$ cat src/rtl/bsg_cache_dma_arbiter.sv
// Arbitrates per-cache DMA packets onto one memory-side DMA engine and steers read/write
// data by requester-id tag FIFOs. Define BSG_CACHE_DMA_ARB_RR_EN for round-robin grant.
module bsg_cache_dma_arbiter #(
  parameter int num_req_p             = 4,
  parameter int addr_width_p          = 32,
  parameter int data_width_p          = 32,
  parameter int block_size_in_words_p = 8,
  parameter int tag_els_p             = 4
) (
  input  logic                                    clk_i,
  input  logic                                    reset_i,

  input  logic [num_req_p*(addr_width_p+1)-1:0]   dma_pkt_i,
  input  logic [num_req_p-1:0]                    dma_pkt_v_i,
  output logic [num_req_p-1:0]                    dma_pkt_yumi_o,

  output logic [data_width_p-1:0]                 dma_data_o,
  output logic [num_req_p-1:0]                    dma_data_v_o,
  input  logic [num_req_p-1:0]                    dma_data_ready_i,

  input  logic [num_req_p*data_width_p-1:0]       dma_data_i,
  input  logic [num_req_p-1:0]                    dma_data_v_i,
  output logic [num_req_p-1:0]                    dma_data_yumi_o,

  output logic [addr_width_p:0]                   mem_pkt_o,
  output logic                                    mem_pkt_v_o,
  input  logic                                    mem_pkt_yumi_i,

  input  logic [data_width_p-1:0]                 mem_data_i,
  input  logic                                    mem_data_v_i,
  output logic                                    mem_data_ready_o,

  output logic [data_width_p-1:0]                 mem_data_o,
  output logic                                    mem_data_v_o,
  input  logic                                    mem_data_yumi_i
);

  localparam int pkt_w_lp  = addr_width_p + 1;
  localparam int id_w_lp   = $clog2(num_req_p);
  localparam int ptr_w_lp  = (tag_els_p > 1) ? $clog2(tag_els_p) : 1;
  localparam int cnt_w_lp  = $clog2(tag_els_p + 1);
  localparam int word_w_lp = $clog2(block_size_in_words_p);

  // Channel index 0 is the read direction, 1 is the write direction.
  logic [1:0]              push, pop, full, empty, beat;
  logic [id_w_lp-1:0]      head [2];
  logic [id_w_lp-1:0]      grant_id;
  logic                    grant_wnr, accept;

  logic [pkt_w_lp-1:0]     pkts  [num_req_p];
  logic [data_width_p-1:0] wdata [num_req_p];
  logic [num_req_p-1:0]    wnr, eligible;

  for (genvar gi = 0; gi < num_req_p; gi++) begin : g_req
    assign pkts[gi]     = dma_pkt_i[gi*pkt_w_lp +: pkt_w_lp];
    assign wdata[gi]    = dma_data_i[gi*data_width_p +: data_width_p];
    assign wnr[gi]      = pkts[gi][addr_width_p];
    assign eligible[gi] = dma_pkt_v_i[gi] & ~full[wnr[gi]];
  end

  for (genvar gi = 0; gi < 2; gi++) begin : g_chan
    logic [id_w_lp-1:0]   tags_q [tag_els_p];
    logic [id_w_lp-1:0]   tags_d [tag_els_p];
    logic [ptr_w_lp-1:0]  wptr_q, wptr_d, rptr_q, rptr_d;
    logic [cnt_w_lp-1:0]  cnt_q, cnt_d;
    logic [word_w_lp-1:0] word_q, word_d;
    logic                 last_word;

    assign last_word = word_q == word_w_lp'(block_size_in_words_p - 1);
    assign pop[gi]   = beat[gi] & last_word;
    assign full[gi]  = cnt_q == cnt_w_lp'(tag_els_p);
    assign empty[gi] = cnt_q == '0;
    assign head[gi]  = tags_q[rptr_q];

    always_comb begin
      tags_d = tags_q;
      wptr_d = wptr_q;
      rptr_d = rptr_q;
      cnt_d  = cnt_q;
      word_d = word_q;
      if (push[gi]) begin
        tags_d[wptr_q] = grant_id;
        wptr_d = (wptr_q == ptr_w_lp'(tag_els_p - 1)) ? '0 : wptr_q + ptr_w_lp'(1);
      end
      if (pop[gi])
        rptr_d = (rptr_q == ptr_w_lp'(tag_els_p - 1)) ? '0 : rptr_q + ptr_w_lp'(1);
      case ({push[gi], pop[gi]})
        2'b10:   cnt_d = cnt_q + cnt_w_lp'(1);
        2'b01:   cnt_d = cnt_q - cnt_w_lp'(1);
        default: cnt_d = cnt_q;
      endcase
      if (beat[gi])
        word_d = last_word ? '0 : word_q + word_w_lp'(1);
    end

    always_ff @(posedge clk_i) begin
      if (reset_i) begin
        tags_q <= '{default: '0};
        wptr_q <= '0;
        rptr_q <= '0;
        cnt_q  <= '0;
        word_q <= '0;
      end else begin
        tags_q <= tags_d;
        wptr_q <= wptr_d;
        rptr_q <= rptr_d;
        cnt_q  <= cnt_d;
        word_q <= word_d;
      end
    end
  end

`ifdef BSG_CACHE_DMA_ARB_RR_EN
  logic [id_w_lp-1:0] rr_q, rr_d;

  // Scan downward so the requester nearest the pointer is the last (winning) assignment.
  always_comb begin
    grant_id = '0;
    for (int k = num_req_p - 1; k >= 0; k--) begin
      if (eligible[(int'(rr_q) + k) % num_req_p])
        grant_id = id_w_lp'((int'(rr_q) + k) % num_req_p);
    end
    rr_d = rr_q;
    if (accept)
      rr_d = (int'(grant_id) == num_req_p - 1) ? '0 : grant_id + id_w_lp'(1);
  end

  always_ff @(posedge clk_i) begin
    if (reset_i) rr_q <= '0;
    else         rr_q <= rr_d;
  end
`else
  always_comb begin
    grant_id = '0;
    for (int k = num_req_p - 1; k >= 0; k--) begin
      if (eligible[k]) grant_id = id_w_lp'(k);
    end
  end
`endif

  assign mem_pkt_v_o = (|eligible) & ~reset_i;
  assign mem_pkt_o   = pkts[grant_id];
  assign grant_wnr   = wnr[grant_id];
  assign accept      = mem_pkt_v_o & mem_pkt_yumi_i;
  assign push        = {accept & grant_wnr, accept & ~grant_wnr};

  always_comb begin
    dma_pkt_yumi_o = '0;
    if (accept) dma_pkt_yumi_o[grant_id] = 1'b1;
  end

  always_comb begin
    dma_data_v_o     = '0;
    dma_data_o       = '0;
    mem_data_ready_o = 1'b0;
    mem_data_v_o     = 1'b0;
    mem_data_o       = '0;
    dma_data_yumi_o  = '0;
    if (!empty[0] && !reset_i) begin
      dma_data_v_o[head[0]] = mem_data_v_i;
      mem_data_ready_o      = dma_data_ready_i[head[0]];
      dma_data_o            = mem_data_i;
    end
    if (!empty[1] && !reset_i) begin
      mem_data_v_o             = dma_data_v_i[head[1]];
      mem_data_o               = wdata[head[1]];
      dma_data_yumi_o[head[1]] = mem_data_yumi_i;
    end
  end

  assign beat[0] = mem_data_v_i & mem_data_ready_o;
  assign beat[1] = mem_data_v_o & mem_data_yumi_i;

endmodule

$ cat config.mk
export PLATFORM = asap7
export DESIGN_NAME = bsg_cache_dma_arbiter
export DESIGN_NICKNAME = d
export VERILOG_FILES = /design/src/rtl/bsg_cache_dma_arbiter.sv
export SDC_FILE = /design/constraint.sdc
export NUM_CORES = 1
export LEC_CHECK = 0
export BUFFER_PORTS_ARGS = -buffer_cell BUFx2_ASAP7_75t_R
export CAP_MARGIN = 10
export CELL_PAD_IN_SITES_DETAIL_PLACEMENT = 1
export CELL_PAD_IN_SITES_GLOBAL_PLACEMENT = 1
export CORE_MARGIN = 1
export CORE_UTILIZATION = 34
export CORNER = BC
export CTS_BUF_LIST = BUFx4_ASAP7_75t_R BUFx8_ASAP7_75t_R
export DETAILED_ROUTE_END_ITERATION = 8
export PLACE_DENSITY_LB_ADDON = 0.05
export SYNTH_ARGS = -nofsm -noshare
export SYNTH_HDL_FRONTEND = slang
export SYNTH_SLANG_ARGS = --single-unit
$ cat constraint.sdc
# times in ps, capacitances in fF
create_clock -name clk_i -period 717 [get_ports clk_i]
set_input_delay 71.7 -clock clk_i [delete_from_list [all_inputs] [get_ports clk_i]]
set_output_delay 71.7 -clock clk_i [all_outputs]
set_load 2 [all_outputs]
; Word-level counts from Yosys, hierarchy flattened
; Cells that the tools add are included.
[totals]
output_inout_bits = 112
ff_bits = 36
word_cells = 154
in_bits = 309
[classes]
add_sub_neg = 10
n_reduce_logical = 15
magnitude_cmp = 18
mux = 57
eq_ne = 12
bitwise_logic = 26
[op_table]
columns = op, count
row1 = $mux 32, 4
row2 = $bmux 33 s2, 1
row3 = $mux 33, 2
row4 = $bmux 32 s2, 1
row5 = $mux 2, 14
row6 = $ge 3x3->1 const B, 6
row7 = $not 2->3, 6
row8 = $bwmux 8, 2
row9 = $mux 1, 16
row10 = $add 3x1->3 const B, 4
row11 = $and 1x1->1, 12
row12 = $eq 2x2->1 const B, 6
row13 = $eq 3x3->1 const B, 4
row14 = $mux 4, 3
row15 = $pmux 3 s2, 2
row16 = $lt 2x3->1 const B, 3
row17 = $add 2x1->2 const B, 4
row18 = $and 4x4->4, 2
row19 = $bmux 2 s2, 2
row20 = $demux 2 s2, 2
row21 = $lt 1x2->1 const B, 4
row22 = $logic_and 1x1->1, 7
row23 = $bmux 1 s2, 3
row24 = $demux 1 s2, 3
row25 = other kinds (10), 25

; Longest topological paths before layout
; Gate-level depths: netlist of run 1.
[depth]
depth_word = 15
ltp_mapped = 11
depth_no_buf = 8

; Worst setup path after synthesis of run 1
; No wires, ideal clock.
[synth_timing]
path_type = in2out
startpoint = in dma_pkt_i[98]
endpoint = out mem_pkt_o[14]
t_arrival_ps = 248.2
n_path_buf = 2
path_stages = 9
required_time_ps = 645.3
slack_ps = 397.1
path_cell_list = NOR2x1 > AO32x1 > OR2x2 > AO21x1 > BUFx2 > BUFx2 > AND3x1 > AO221x1 > OA21x2
[synth_between]
elab_chain_cells = 11
[synth_lines]
columns = item, line
row1 = "start, declared", 13  ; input logic [num_req_p*(addr_width_p+1)-1:0] dma_pkt_i,
row2 = $mux 1 (not written as such) (2 in a row), 58  ; assign eligible[gi] = dma_pkt_v_i[gi] & ~full[wnr[gi]];
row3 = $not 1->1, 58
row4 = $and 1x1->1, 58
row5 = $mux 2 (3 in a row), 136  ; if (eligible[k]) grant_id = id_w_lp'(k);
row6 = $not 2->3 (not written as such), 142  ; assign mem_pkt_o = pkts[grant_id];
row7 = $bmux 33 s2, 142
row8 = $mux 33 (not written as such) (2 in a row), 142
row9 = "end, declared", 25  ; output logic [addr_width_p:0] mem_pkt_o,
; Every way passes these cells. The select of a mux whose other input is x is not followed.

; Worst setup path in the final report of run 1
[layout_timing]
startpoint = reg g_chan[0].cnt_q[0]
endpoint = out mem_pkt_o[27]
[layout_between]
elab_chain_cells = 13
[layout_lines]
columns = item, line
row1 = "start, declared", 65  ; logic [cnt_w_lp-1:0] cnt_q, cnt_d;
row2 = "start signal, assigned", 107  ; cnt_q <= cnt_d;
row3 = $eq 3x3->1 *, 71  ; assign full[gi] = cnt_q == cnt_w_lp'(tag_els_p);
row4 = $mux 1 (not written as such) (2 in a row), 58
row5 = $not 1->1, 58
row6 = $and 1x1->1, 58
row7 = $mux 2 (3 in a row), 136
row8 = $mux 2 *, 136
row9 = $not 2->3 (not written as such) *, 142
row10 = $bmux 33 s2 *, 142
row11 = $mux 33 (not written as such) * (2 in a row), 142
; Every way passes the cells marked *; elsewhere a longest branch is shown, timed or not. The select of a mux whose other input is x is not followed.

==> flow_metrics.tcl, run 1 <==
set metrics [dict create \
    fp.dieH_um 17.1 \
    synth_flop_cell "DFFHQNx1" \
    grt_use_m4_pct 9.71 \
    postSynth.asyncResetShare_pct 0 \
    wire_per_inst_um 2.75 \
    cpPeakStageDelay_ps 89 \
    via_count 8633 \
    grt_pass1_wl_um 4790 \
    maxCapViolCount 0 \
    tns_ps 0 \
    postCtsSetupBuffers 0 \
    critPathBufInv 2 \
    r2r_cells 8 \
    period_share_pct 73.3 \
    drc_errors 0 \
    avgSynthCellArea_sq_um 0.109 \
    status "finished clean" \
    internal_power_uw 188 \
    synthesis.nets 1023 \
    layout.cells.non_filler 1182 \
    yosys-top-cells-area "AND2x2, DFFHQNx1, AO221x1, AND3x1, AO21x1" \
    htreeDepth 2 \
    dp_hpwl_um 2630 \
    worst_clock_skew_ps 3.09 \
    nets 1380 \
    grt-ovfl-total 0 \
    rows 55 \
    rsz0062_at_grt "no" \
    drv_slew 0 \
    cts_inserted_buffers 5 \
    dr.pass1.iters 4 \
    ys_seq_area_share_pct 13.5 \
    ctsHoldBuffers 0 \
    max-vdd-ir-drop_uv 1070 \
    io_buffers 420 \
    grt_use_m3_pct 22.4 \
    netlist_area_sq_um 78.0 \
    yosys_warnings 1 \
    cp_data_required_time_ps 645 \
    yosysUniqueCellTypes 37 \
    power.leakage_nw 70.5 \
    cts.sinks 36 \
    setup_viol 0 \
    pwr-share-clk_pct 16.3 \
    min_path_cells 2 \
    finalHoldViolations 0 \
    busiest_layer "M2" \
    m2_usage_pct 25.5 \
    sequentialPowerShare_pct 28.2 \
    ant_nets 0 \
    clk_pin_slew_worst_paths_ps 19 \
    first_global_vias 8174 \
    fp.dieW_um 17.1 \
    drtIter0Drc 355 \
    place_congestion 0.604 \
    yosysMostFrequentCell "AND2x2" \
    die-area_sq_um 294 \
    start_kind "flip-flop" \
    fmaxAchievable_ghz 1.90 \
    wl_m3_um 1320 \
    cts_resized 0 \
    cp.arrival_ps 454 \
    worstSetupEndpointType "primary output" \
    start_util_pct 34.7 \
    hold_class "reg2reg" \
    area_delta_synth_final_pct 37.8 \
    grt_max_degree 71 \
    crit_slowest_cell "NAND2x1" \
    synth_common_cells "AND2x2, AND3x1, AO21x1" \
    m4_length_um 560 \
    cp_top_family "simple AND/OR/NAND/NOR gates" \
    layout-drive-gt1-share_pct 64.5 \
    yosys.area.top_type "AND2x2" \
    antennaDiodeCount 0 \
    clk_latency_ps 42 \
    wl_m2_um 1120 \
    cts_buffer_depth 2 \
    power_switching_uw 97.1 \
    placed_cells 1174 \
    track_usage_pct 12.7 \
    tightest_slew_ps 194 \
    ios 421 \
    p_comb_share_pct 55.5 \
    synthCells 714 \
    slew_headroom_pct 39.5 \
    post-route-min-period_ps 525 \
    synth_top_area_share_pct 13.8 \
    powerDensity_nw_per_um2 2650 \
    wirelength_um 3250 \
    cts_tree "done" \
    cp.depth 8 \
    cp_cell_sequence "AND2x4 -> AO32x2 -> OR2x2 -> NAND2x1 -> BUFx3 -> AO221x1 -> OA21x2 -> BUFx2" \
    root_buffer "BUFx4" \
    crit_type "reg2out" \
    switching_share_pct 34.1 \
    core_area_sq_um 225 \
    crit_fanout 70 \
    viasPerCell 7.30 \
    synth_seq_cells 36 \
]
-- layout by cell type (no fill, tap or decap), types with 2 or more instances in the layout --
cell type and count:
AO211x2 4, OR4x1 6, BUFx4 5, XOR2x2 3, AOI21x1 6, AND4x1 4
OA22x2 2, AO221x1 65, OR2x2 17, OA211x2 41, NAND2x1 15, AND3x2 2
AO21x2 9, AND3x1 87, BUFx2 420, INVx1 27, XNOR2x2 9, OAI22x1 3
BUFx3 3, OAI21x1 6, AND5x1 2, AO21x1 77, OA21x2 41, NAND2x2 2
AND2x4 2, OR3x1 4, AO32x1 3, AO22x1 4, DFFHQNx1 36, NOR3x1 3
NOR2x1 21, AOI211x1 8, AOI221x1 4, AND2x2 123
-- registers in the layout, summed over array words and instances (netlist names) --
| register | count |
|---|---|
| g_chan.cnt_q | 6 |
| g_chan.rptr_q | 4 |
| g_chan.tags_q | 16 |
| g_chan.word_q | 6 |
| g_chan.wptr_q | 4 |
-- metrics by stage --
step	setup slack (ps)	power [mW]	area, sq um	util (%)	hold WS, ps
2_1_floorplan	397	0.184	78.0	-	43.7
3_3_place_gp	223	0.240	106	47.3	47.3
3_5_place_dp	220	0.241	107	47.6	47.5
4_1_cts	189	0.286	108	47.9	47.7
5_1_grt	171	0.294	108	47.9	49.4
6_report	192	0.285	108	47.9	47.8
-- cell type report --
cell class                      count  area, sq um
Clock buffer                        5        0.510
Clock inverter                      3        0.219
Fill cell                        1808          117
Inverter                           27         1.18
Multi-Input combinational cell    576         60.5
Sequential cell                    36         10.5
Tap cell                          110         3.21
Timing Repair Buffer              425         31.4
-- final timing paths --
kind | slack, ps | from | endpoint
hold / removal | 48 | g_chan[1].tags_q[5] | g_chan[1].tags_q[5]
hold reg to reg | 48 | g_chan[1].tags_q[5] | g_chan[1].tags_q[5]
setup / recovery | 192 | g_chan[0].cnt_q[0] | mem_pkt_o[27]
setup reg to reg | 277 | g_chan[0].cnt_q[0] | g_chan[0].wptr_q[0]
-- worst register-to-register path: cells and delay by family, from the launching register on --
kind	cells	stage delay (ps)
simple gates	3	128
flops	1	56
compound gates	4	211
xor+xnor	1	36
-- power by group through the flow --
stage / clock network (mW) / logic [mW] / registers, mW
final: 0.0464 / 0.158 / 0.0803
after global placement: 0 / 0.157 / 0.0831
after detailed placement: 0 / 0.158 / 0.0832
after CTS: 0.0470 / 0.159 / 0.0803
after floorplan: 0 / 0.102 / 0.0819
after global routing: 0.0489 / 0.165 / 0.0804
-- routing by layer --
layer,part of all wire [%],vias up
M2,34,4364
M7,0,-
M1,-,3361
M5,7.7,0
M6,0,0
M4,17,222
M3,41,686
-- cell families after synthesis --
group | Yosys count | share of synthesized area (%)
AO/OA/AOI/OAI | 275 | 41.8
buffers and inverters | 102 | 8.95
AND/OR/NAND/NOR | 289 | 33.3
flip-flops | 36 | 13.5
XOR/XNOR | 12 | 2.47
No activity file was read; power rests on OpenSTA's default activity.
==> run 2: changes to the inputs <==
--- a/config.mk
+++ b/config.mk
@@ -5,12 +5,13 @@
 export SDC_FILE = /design/constraint.sdc
 export NUM_CORES = 1
 export LEC_CHECK = 0
+export ABC_AREA = 1
 export BUFFER_PORTS_ARGS = -buffer_cell BUFx2_ASAP7_75t_R
 export CAP_MARGIN = 10
 export CELL_PAD_IN_SITES_DETAIL_PLACEMENT = 1
 export CELL_PAD_IN_SITES_GLOBAL_PLACEMENT = 1
 export CORE_MARGIN = 1
-export CORE_UTILIZATION = 34
+export CORE_UTILIZATION = 26
 export CORNER = BC
 export CTS_BUF_LIST = BUFx4_ASAP7_75t_R BUFx8_ASAP7_75t_R
 export DETAILED_ROUTE_END_ITERATION = 8
==> constraint.sdc (replaced) <==
# times in ps, capacitances in fF
create_clock -name clk_i -period 425 [get_ports clk_i]
set_input_delay 42.5 -clock clk_i [delete_from_list [all_inputs] [get_ports clk_i]]
set_output_delay 42.5 -clock clk_i [all_outputs]
set_load 2 [all_outputs]
==> run 2 against run 1 <==
Compared with the run above:
- die area increased by 13%
- setup slack got worse by 140 ps
- clock-buffer cell count is 1 higher
- flip-flop and latch count did not move
- final cell count down 1.9%
- first-iteration DRC count shrank 57%
- wire length shrank 17%
- global-route usage down 3.5 points
- register-to-register slack got worse by 190 ps
- critical path type unchanged
- largest power group unchanged
==> flow_metrics.tcl, run 2 <==
set metrics [dict create \
    ctsHoldBuffers 0 \
    worstSetupEndpointType "primary output" \
    finalHoldViolations 0 \
    period_share_pct 88.9 \
    rsz0062_at_grt "no" \
    yosys-top-cells-area "AO21x1, DFFHQNx1, AO22x1, AND2x2, OA21x2" \
    crit_fanout 66 \
    pwr-share-clk_pct 15.3 \
    postSynth.asyncResetShare_pct 0 \
    fmaxAchievable_ghz 2.65 \
    dr.pass1.iters 2 \
    tns_ps 0 \
    cp_data_required_time_ps 383 \
    root_buffer "BUFx4" \
    rr_startpoint "g_chan[0].cnt_q[0]" \
    power_switching_uw 178 \
    track_usage_pct 9.18 \
    crit_slowest_cell "DFFHQNx1" \
    rows 59 \
    viasPerCell 6.39 \
    worst_clock_skew_ps 2.23 \
    synth_top_area_share_pct 18.4 \
    max-vdd-ir-drop_uv 1150 \
    place_congestion 0.569 \
    dp_hpwl_um 2260 \
    cts_inserted_buffers 5 \
    ant_nets 0 \
    sequentialPowerShare_pct 26.9 \
    first_global_vias 7360 \
    synthesis.nets 964 \
    critPathBufInv 4 \
    cts.sinks 36 \
    layout-drive-gt1-share_pct 55.7 \
    drc_errors 0 \
    synthCells 655 \
    slew_headroom_pct 52.1 \
    wire_per_inst_um 2.34 \
    cts_tree "done" \
    post-route-min-period_ps 378 \
    cp_top_family "compound AO/OA/AOI/OAI gates" \
    die-area_sq_um 333 \
    top_register "g_chan.tags_q" \
    fp.dieH_um 18.2 \
    wirelength_um 2710 \
    hold_class "in2reg" \
    top_regs "g_chan.tags_q (16), g_chan.cnt_q (6), g_chan.word_q (6)" \
    antennaDiodeCount 0 \
    cts_resized 0 \
    reg2reg_to "g_chan[1].tags_q[0]" \
    cts_buffer_depth 2 \
    yosys.area.top_type "AO21x1" \
    cpPeakStageDelay_ps 52 \
    io_buffers 420 \
    maxCapViolCount 0 \
    setup_viol 0 \
    drtIter0Drc 153 \
    via_count 7409 \
    cp_cell_sequence "NAND2x2 -> OAI21x1 -> AOI21x1 -> INVx1 -> OAI21x1 -> NAND2x2 -> INVx1 -> BUFx6f -> AO21x1 -> AO21x1 -> AND2x2 -> BUFx2" \
    drv_slew 0 \
    yosysUniqueCellTypes 29 \
    internal_power_uw 327 \
    worst_hold_slack_ps 30.4 \
    cp.arrival_ps 335 \
    area_delta_synth_final_pct 46.5 \
    htreeDepth 2 \
    ios 421 \
    fp.dieW_um 18.2 \
    tightest_slew_ps 153 \
    postCtsSetupBuffers 0 \
    crit_type "reg2out" \
    yosys_warnings 1 \
    start_kind "flip-flop" \
    avgSynthCellArea_sq_um 0.105 \
    ys_seq_area_share_pct 15.3 \
    worstHoldStart "reset_i" \
    final_util_pct 38.9 \
    clk_pin_slew_worst_paths_ps 16 \
    largest_reg_flops 16 \
    placed_cells 1152 \
    p_comb_share_pct 57.8 \
    nets 1350 \
    post_dp_cell_area_sq_um 99.8 \
    min_path_cells 2 \
    core_area_sq_um 258 \
    layout.cells.non_filler 1159 \
    clk_latency_ps 41 \
    layout_commonest_cell "BUFx2" \
    r2r_setup_slack_ps 90 \
    switching_share_pct 35.3 \
    status "finished clean" \
    synth_seq_cells 36 \
    fin_area_sq_um 100 \
    netlist_area_sq_um 68.6 \
    r2r_cells 16 \
    final_cell_mix "BUFx2, AO21x1, AND2x2, AO22x1, INVx1" \
    pre_cts_ws_ps 85.1 \
    powerDensity_nw_per_um2 5030 \
    total_power_uw 505 \
    power.leakage_nw 62.3 \
    yosysMostFrequentCell "AO21x1" \
    start_util_pct 26.6 \
    grt_pass1_wl_um 3890 \
    grt_max_degree 72 \
    hold_path_end "g_chan[0].tags_q[3]" \
    setup_slack_ps 47.2 \
    synth_flop_cell "DFFHQNx1" \
    grt-ovfl-total 0 \
    synth_common_cells "AO21x1, AND2x2, AO22x1" \
]
-- run 2: changes by cell type after synthesis, sizes merged, moves of 27 or more --
| cell | previous run | this run |
|---|---|---|
| AND2 | 125 | 79 |
| AND3 | 89 | 24 |
| AO21 | 86 | 144 |
| AO22 | 4 | 64 |
| AO221 | 65 | 0 |
| BUF | 75 | 47 |
| INV | 27 | 60 |
| NAND2 | 17 | 44 |
| OA211 | 41 | 0 |
-- run 2: worst reg2reg max path, stage by stage, from the launching register on --
cell and delay [ps]:
DFFHQNx1 51, NAND2x2 24, NOR2x2 12, NOR2x1 11
OAI21x1 23, NAND2x2 17, INVx2 10, NAND2x2 23
INVx4 29, AOI21x1 26, OAI21x1 26, INVx3 15
NAND2x2 14, NOR2x2 14, INVx3 8, AND2x4 16
NOR2x2 6
-- run 2: kinds of logic (layout without fill, tap and decap cells) --
group / Yosys count / in the layout / synth area share [%]
xor gates and xnor gates: 3 / 3 / 0.702
buffers and inverters: 107 / 493 / 9.16
AOI/OAI and AO/OA: 310 / 310 / 47.3
DFF: 36 / 36 / 15.3
and+or+nand+nor: 199 / 199 / 27.5
-- run 2: worst max path at each step --
stage | start | endpoint | depth (start not counted)
finish | g_chan[0].cnt_q[1] | mem_pkt_o[25] | 12
global route | g_chan[0].cnt_q[1] | mem_pkt_o[12] | 10
CTS | g_chan[0].cnt_q[0] | mem_pkt_o[12] | 12
detailed placement | g_chan[0].cnt_q[0] | g_chan[1].tags_q[0] | 16
global placement | g_chan[0].cnt_q[0] | g_chan[1].tags_q[0] | 16
floorplan | g_chan[0].cnt_q[1] | mem_pkt_o[28] | 12
-- run 2: final cells by class --
type / instances / area, sq um
Clock buffer: 6 / 0.612
Sequential cell: 36 / 10.5
Multi-Input combinational cell: 512 / 51.8
Tap cell: 118 / 3.44
Fill cell: 1881 / 158
Timing Repair Buffer: 426 / 31.2
Clock inverter: 1 / 0.0583
Inverter: 60 / 2.81
-- run 2: power groups by stage --
stage               Clock, mW  Sequential, mW  Combinational (mW)
floorplan                   0           0.140               0.187
detailed placement          0           0.140               0.295
global placement            0           0.140               0.295
finish                 0.0774           0.136               0.292
global route           0.0824           0.136               0.307
CTS                    0.0791           0.136               0.296
-- run 2: routing by layer --
metal | routed length (um) | vias to the layer above | GRT usage, %
M1 | - | 3049 | -
M2 | 956 | 3577 | 19.4
M3 | 1020 | 552 | 15.7
M4 | 477 | 231 | 6.37
M5 | 255 | 0 | 4.26
M6 | 0 | 0 | 0
M7 | 0 | - | 0
==> run 3: changes to the inputs <==
--- a/config.mk
+++ b/config.mk
@@ -11,7 +11,7 @@
 export CELL_PAD_IN_SITES_DETAIL_PLACEMENT = 1
 export CELL_PAD_IN_SITES_GLOBAL_PLACEMENT = 1
 export CORE_MARGIN = 1
-export CORE_UTILIZATION = 26
+export CORE_UTILIZATION = 24
 export CORNER = BC
 export CTS_BUF_LIST = BUFx4_ASAP7_75t_R BUFx8_ASAP7_75t_R
 export DETAILED_ROUTE_END_ITERATION = 8
==> run 3 against run 2 <==
Compared with the run above:
- sequential power about the same
- first-iteration DRC count decreased by 5.2%
- sequential share of layout area about the same
- clock power increased by 11%
- die area increased by 7.4%
- flip-flop and latch count unchanged
- total power increased by 1.7%
- wire length increased by 0.59%
- combinational power about the same
==> flow_metrics.tcl, run 3 (synthesis gave the netlist of run 2 again) <==
set metrics [dict create \
    worstSetupEndpointType "primary output" \
    layout_commonest_cell "BUFx2" \
    track_usage_pct 9.00 \
    setup_viol 0 \
    dp_hpwl_um 2270 \
    core_area_sq_um 282 \
    total_power_uw 514 \
    reg2reg_to "g_chan[0].wptr_q[1]" \
    first_global_vias 7442 \
    cts_inserted_buffers 5 \
    ant_nets 0 \
    die-area_sq_um 357 \
    top_register "g_chan.tags_q" \
    area_delta_synth_final_pct 47.0 \
    antennaDiodeCount 0 \
    postCtsSetupBuffers 0 \
    post-route-min-period_ps 371 \
    viasPerCell 6.37 \
    finalHoldViolations 0 \
    wire_per_inst_um 2.33 \
    r2r_setup_slack_ps 102 \
    dr.pass1.iters 4 \
    crit_type "reg2out" \
    drc_errors 0 \
    fmaxAchievable_ghz 2.69 \
    io_buffers 420 \
    powerDensity_nw_per_um2 5100 \
    root_buffer "BUFx4" \
    ctsHoldBuffers 0 \
    rr_startpoint "g_chan[0].cnt_q[1]" \
    cts.sinks 36 \
    cp_cell_sequence "NAND2x2 -> OAI21x1 -> AOI21x1 -> INVx1 -> OAI21x1 -> NAND2x2 -> BUFx3 -> AO21x1 -> AND2x2 -> BUFx2" \
    wirelength_um 2720 \
    nets 1351 \
    largest_reg_flops 16 \
    crit_fanout 71 \
    cts_resized 0 \
    cp_data_required_time_ps 383 \
    start_util_pct 24.3 \
    period_share_pct 87.4 \
    fp.dieH_um 18.9 \
    maxCapViolCount 0 \
    drtIter0Drc 145 \
    rows 62 \
    crit_slowest_cell "BUFx3" \
    clk_pin_slew_worst_paths_ps 17 \
    hold_path_end "g_chan[0].tags_q[3]" \
    grt_pass1_wl_um 4110 \
    clk_latency_ps 42 \
    cpPeakStageDelay_ps 59 \
    fp.dieW_um 18.9 \
    cp.arrival_ps 329 \
    worstHoldStart "reset_i" \
    top_regs "g_chan.tags_q (16), g_chan.cnt_q (6), g_chan.word_q (6)" \
    max-vdd-ir-drop_uv 1100 \
    grt_max_degree 72 \
    grt-ovfl-total 0 \
    worst_clock_skew_ps 2.16 \
    tightest_slew_ps 144 \
    htreeDepth 2 \
    r2r_cells 14 \
    hold_class "in2reg" \
    via_count 7439 \
    cts_buffer_depth 2 \
    rsz0062_at_grt "no" \
    final_util_pct 35.7 \
    final_cell_mix "BUFx2, AO21x1, AND2x2, AO22x1, INVx1" \
    power.leakage_nw 62.4 \
    place_congestion 0.563 \
    status "finished clean" \
    worst_hold_slack_ps 31.3 \
    layout-drive-gt1-share_pct 55.8 \
    min_path_cells 2 \
    start_kind "flip-flop" \
    drv_slew 0 \
    slew_headroom_pct 55.1 \
    ios 421 \
    cts_tree "done" \
    tns_ps 0 \
]
-- run 3: report_power, final --
group | internal, mW | switching (mW)
combinational | 0.160 | 0.133
clock | 0.0402 | 0.0453
sequential | 0.132 | 0.00336
total | 0.332 | 0.181
-- run 3: stage by stage --
step | worst slack, ps | instances | instance area [sq um]
2_1_floorplan | 123 | 655 | 68.6
6_report | 53.6 | 1167 | 101
4_1_cts | 55.9 | 1167 | 101
3_5_place_dp | 93.3 | 1159 | 100
5_1_grt | 39.9 | 1167 | 101
3_3_place_gp | 97.5 | 1159 | 100
-- run 3: worst max-delay path: cells and delay by family, from the launching register on --
kind                   cells  cell delay [ps]
buffers and inverters      3               92
flip-flops                 1               52
AND/OR/NAND/NOR            3               44
AO/OA/AOI/OAI              4               76
-- run 3: area by class of cell --
class	count	area (sq um)
fill	1987	181
inverter	60	2.81
clock inverter	2	0.117
sequential	36	10.5
timing repair buffer	427	31.2
tap	124	3.62
clock buffer	6	0.685
multi-input combinational	512	51.8
-- run 3: worst max path at each step --
stage	from	end	slack, ps	cells after the start
floorplan	g_chan[0].cnt_q[1]	mem_pkt_o[28]	123	12
CTS	g_chan[0].cnt_q[1]	mem_pkt_o[21]	56	10
detailed placement	g_chan[0].cnt_q[1]	g_chan[0].wptr_q[1]	93	14
global route	g_chan[0].cnt_q[1]	mem_pkt_o[19]	40	10
global placement	g_chan[0].cnt_q[1]	g_chan[0].wptr_q[1]	98	14
finish	g_chan[0].cnt_q[1]	mem_pkt_o[20]	54	10
-- run 3: metal layers --
layer	global-route usage, %	vias up	routed length (um)
M7	0	-	0
M6	0	0	0
M5	5.53	0	280
M4	5.95	211	402
M3	14.3	588	989
M2	19.3	3588	1050
M1	-	3052	-
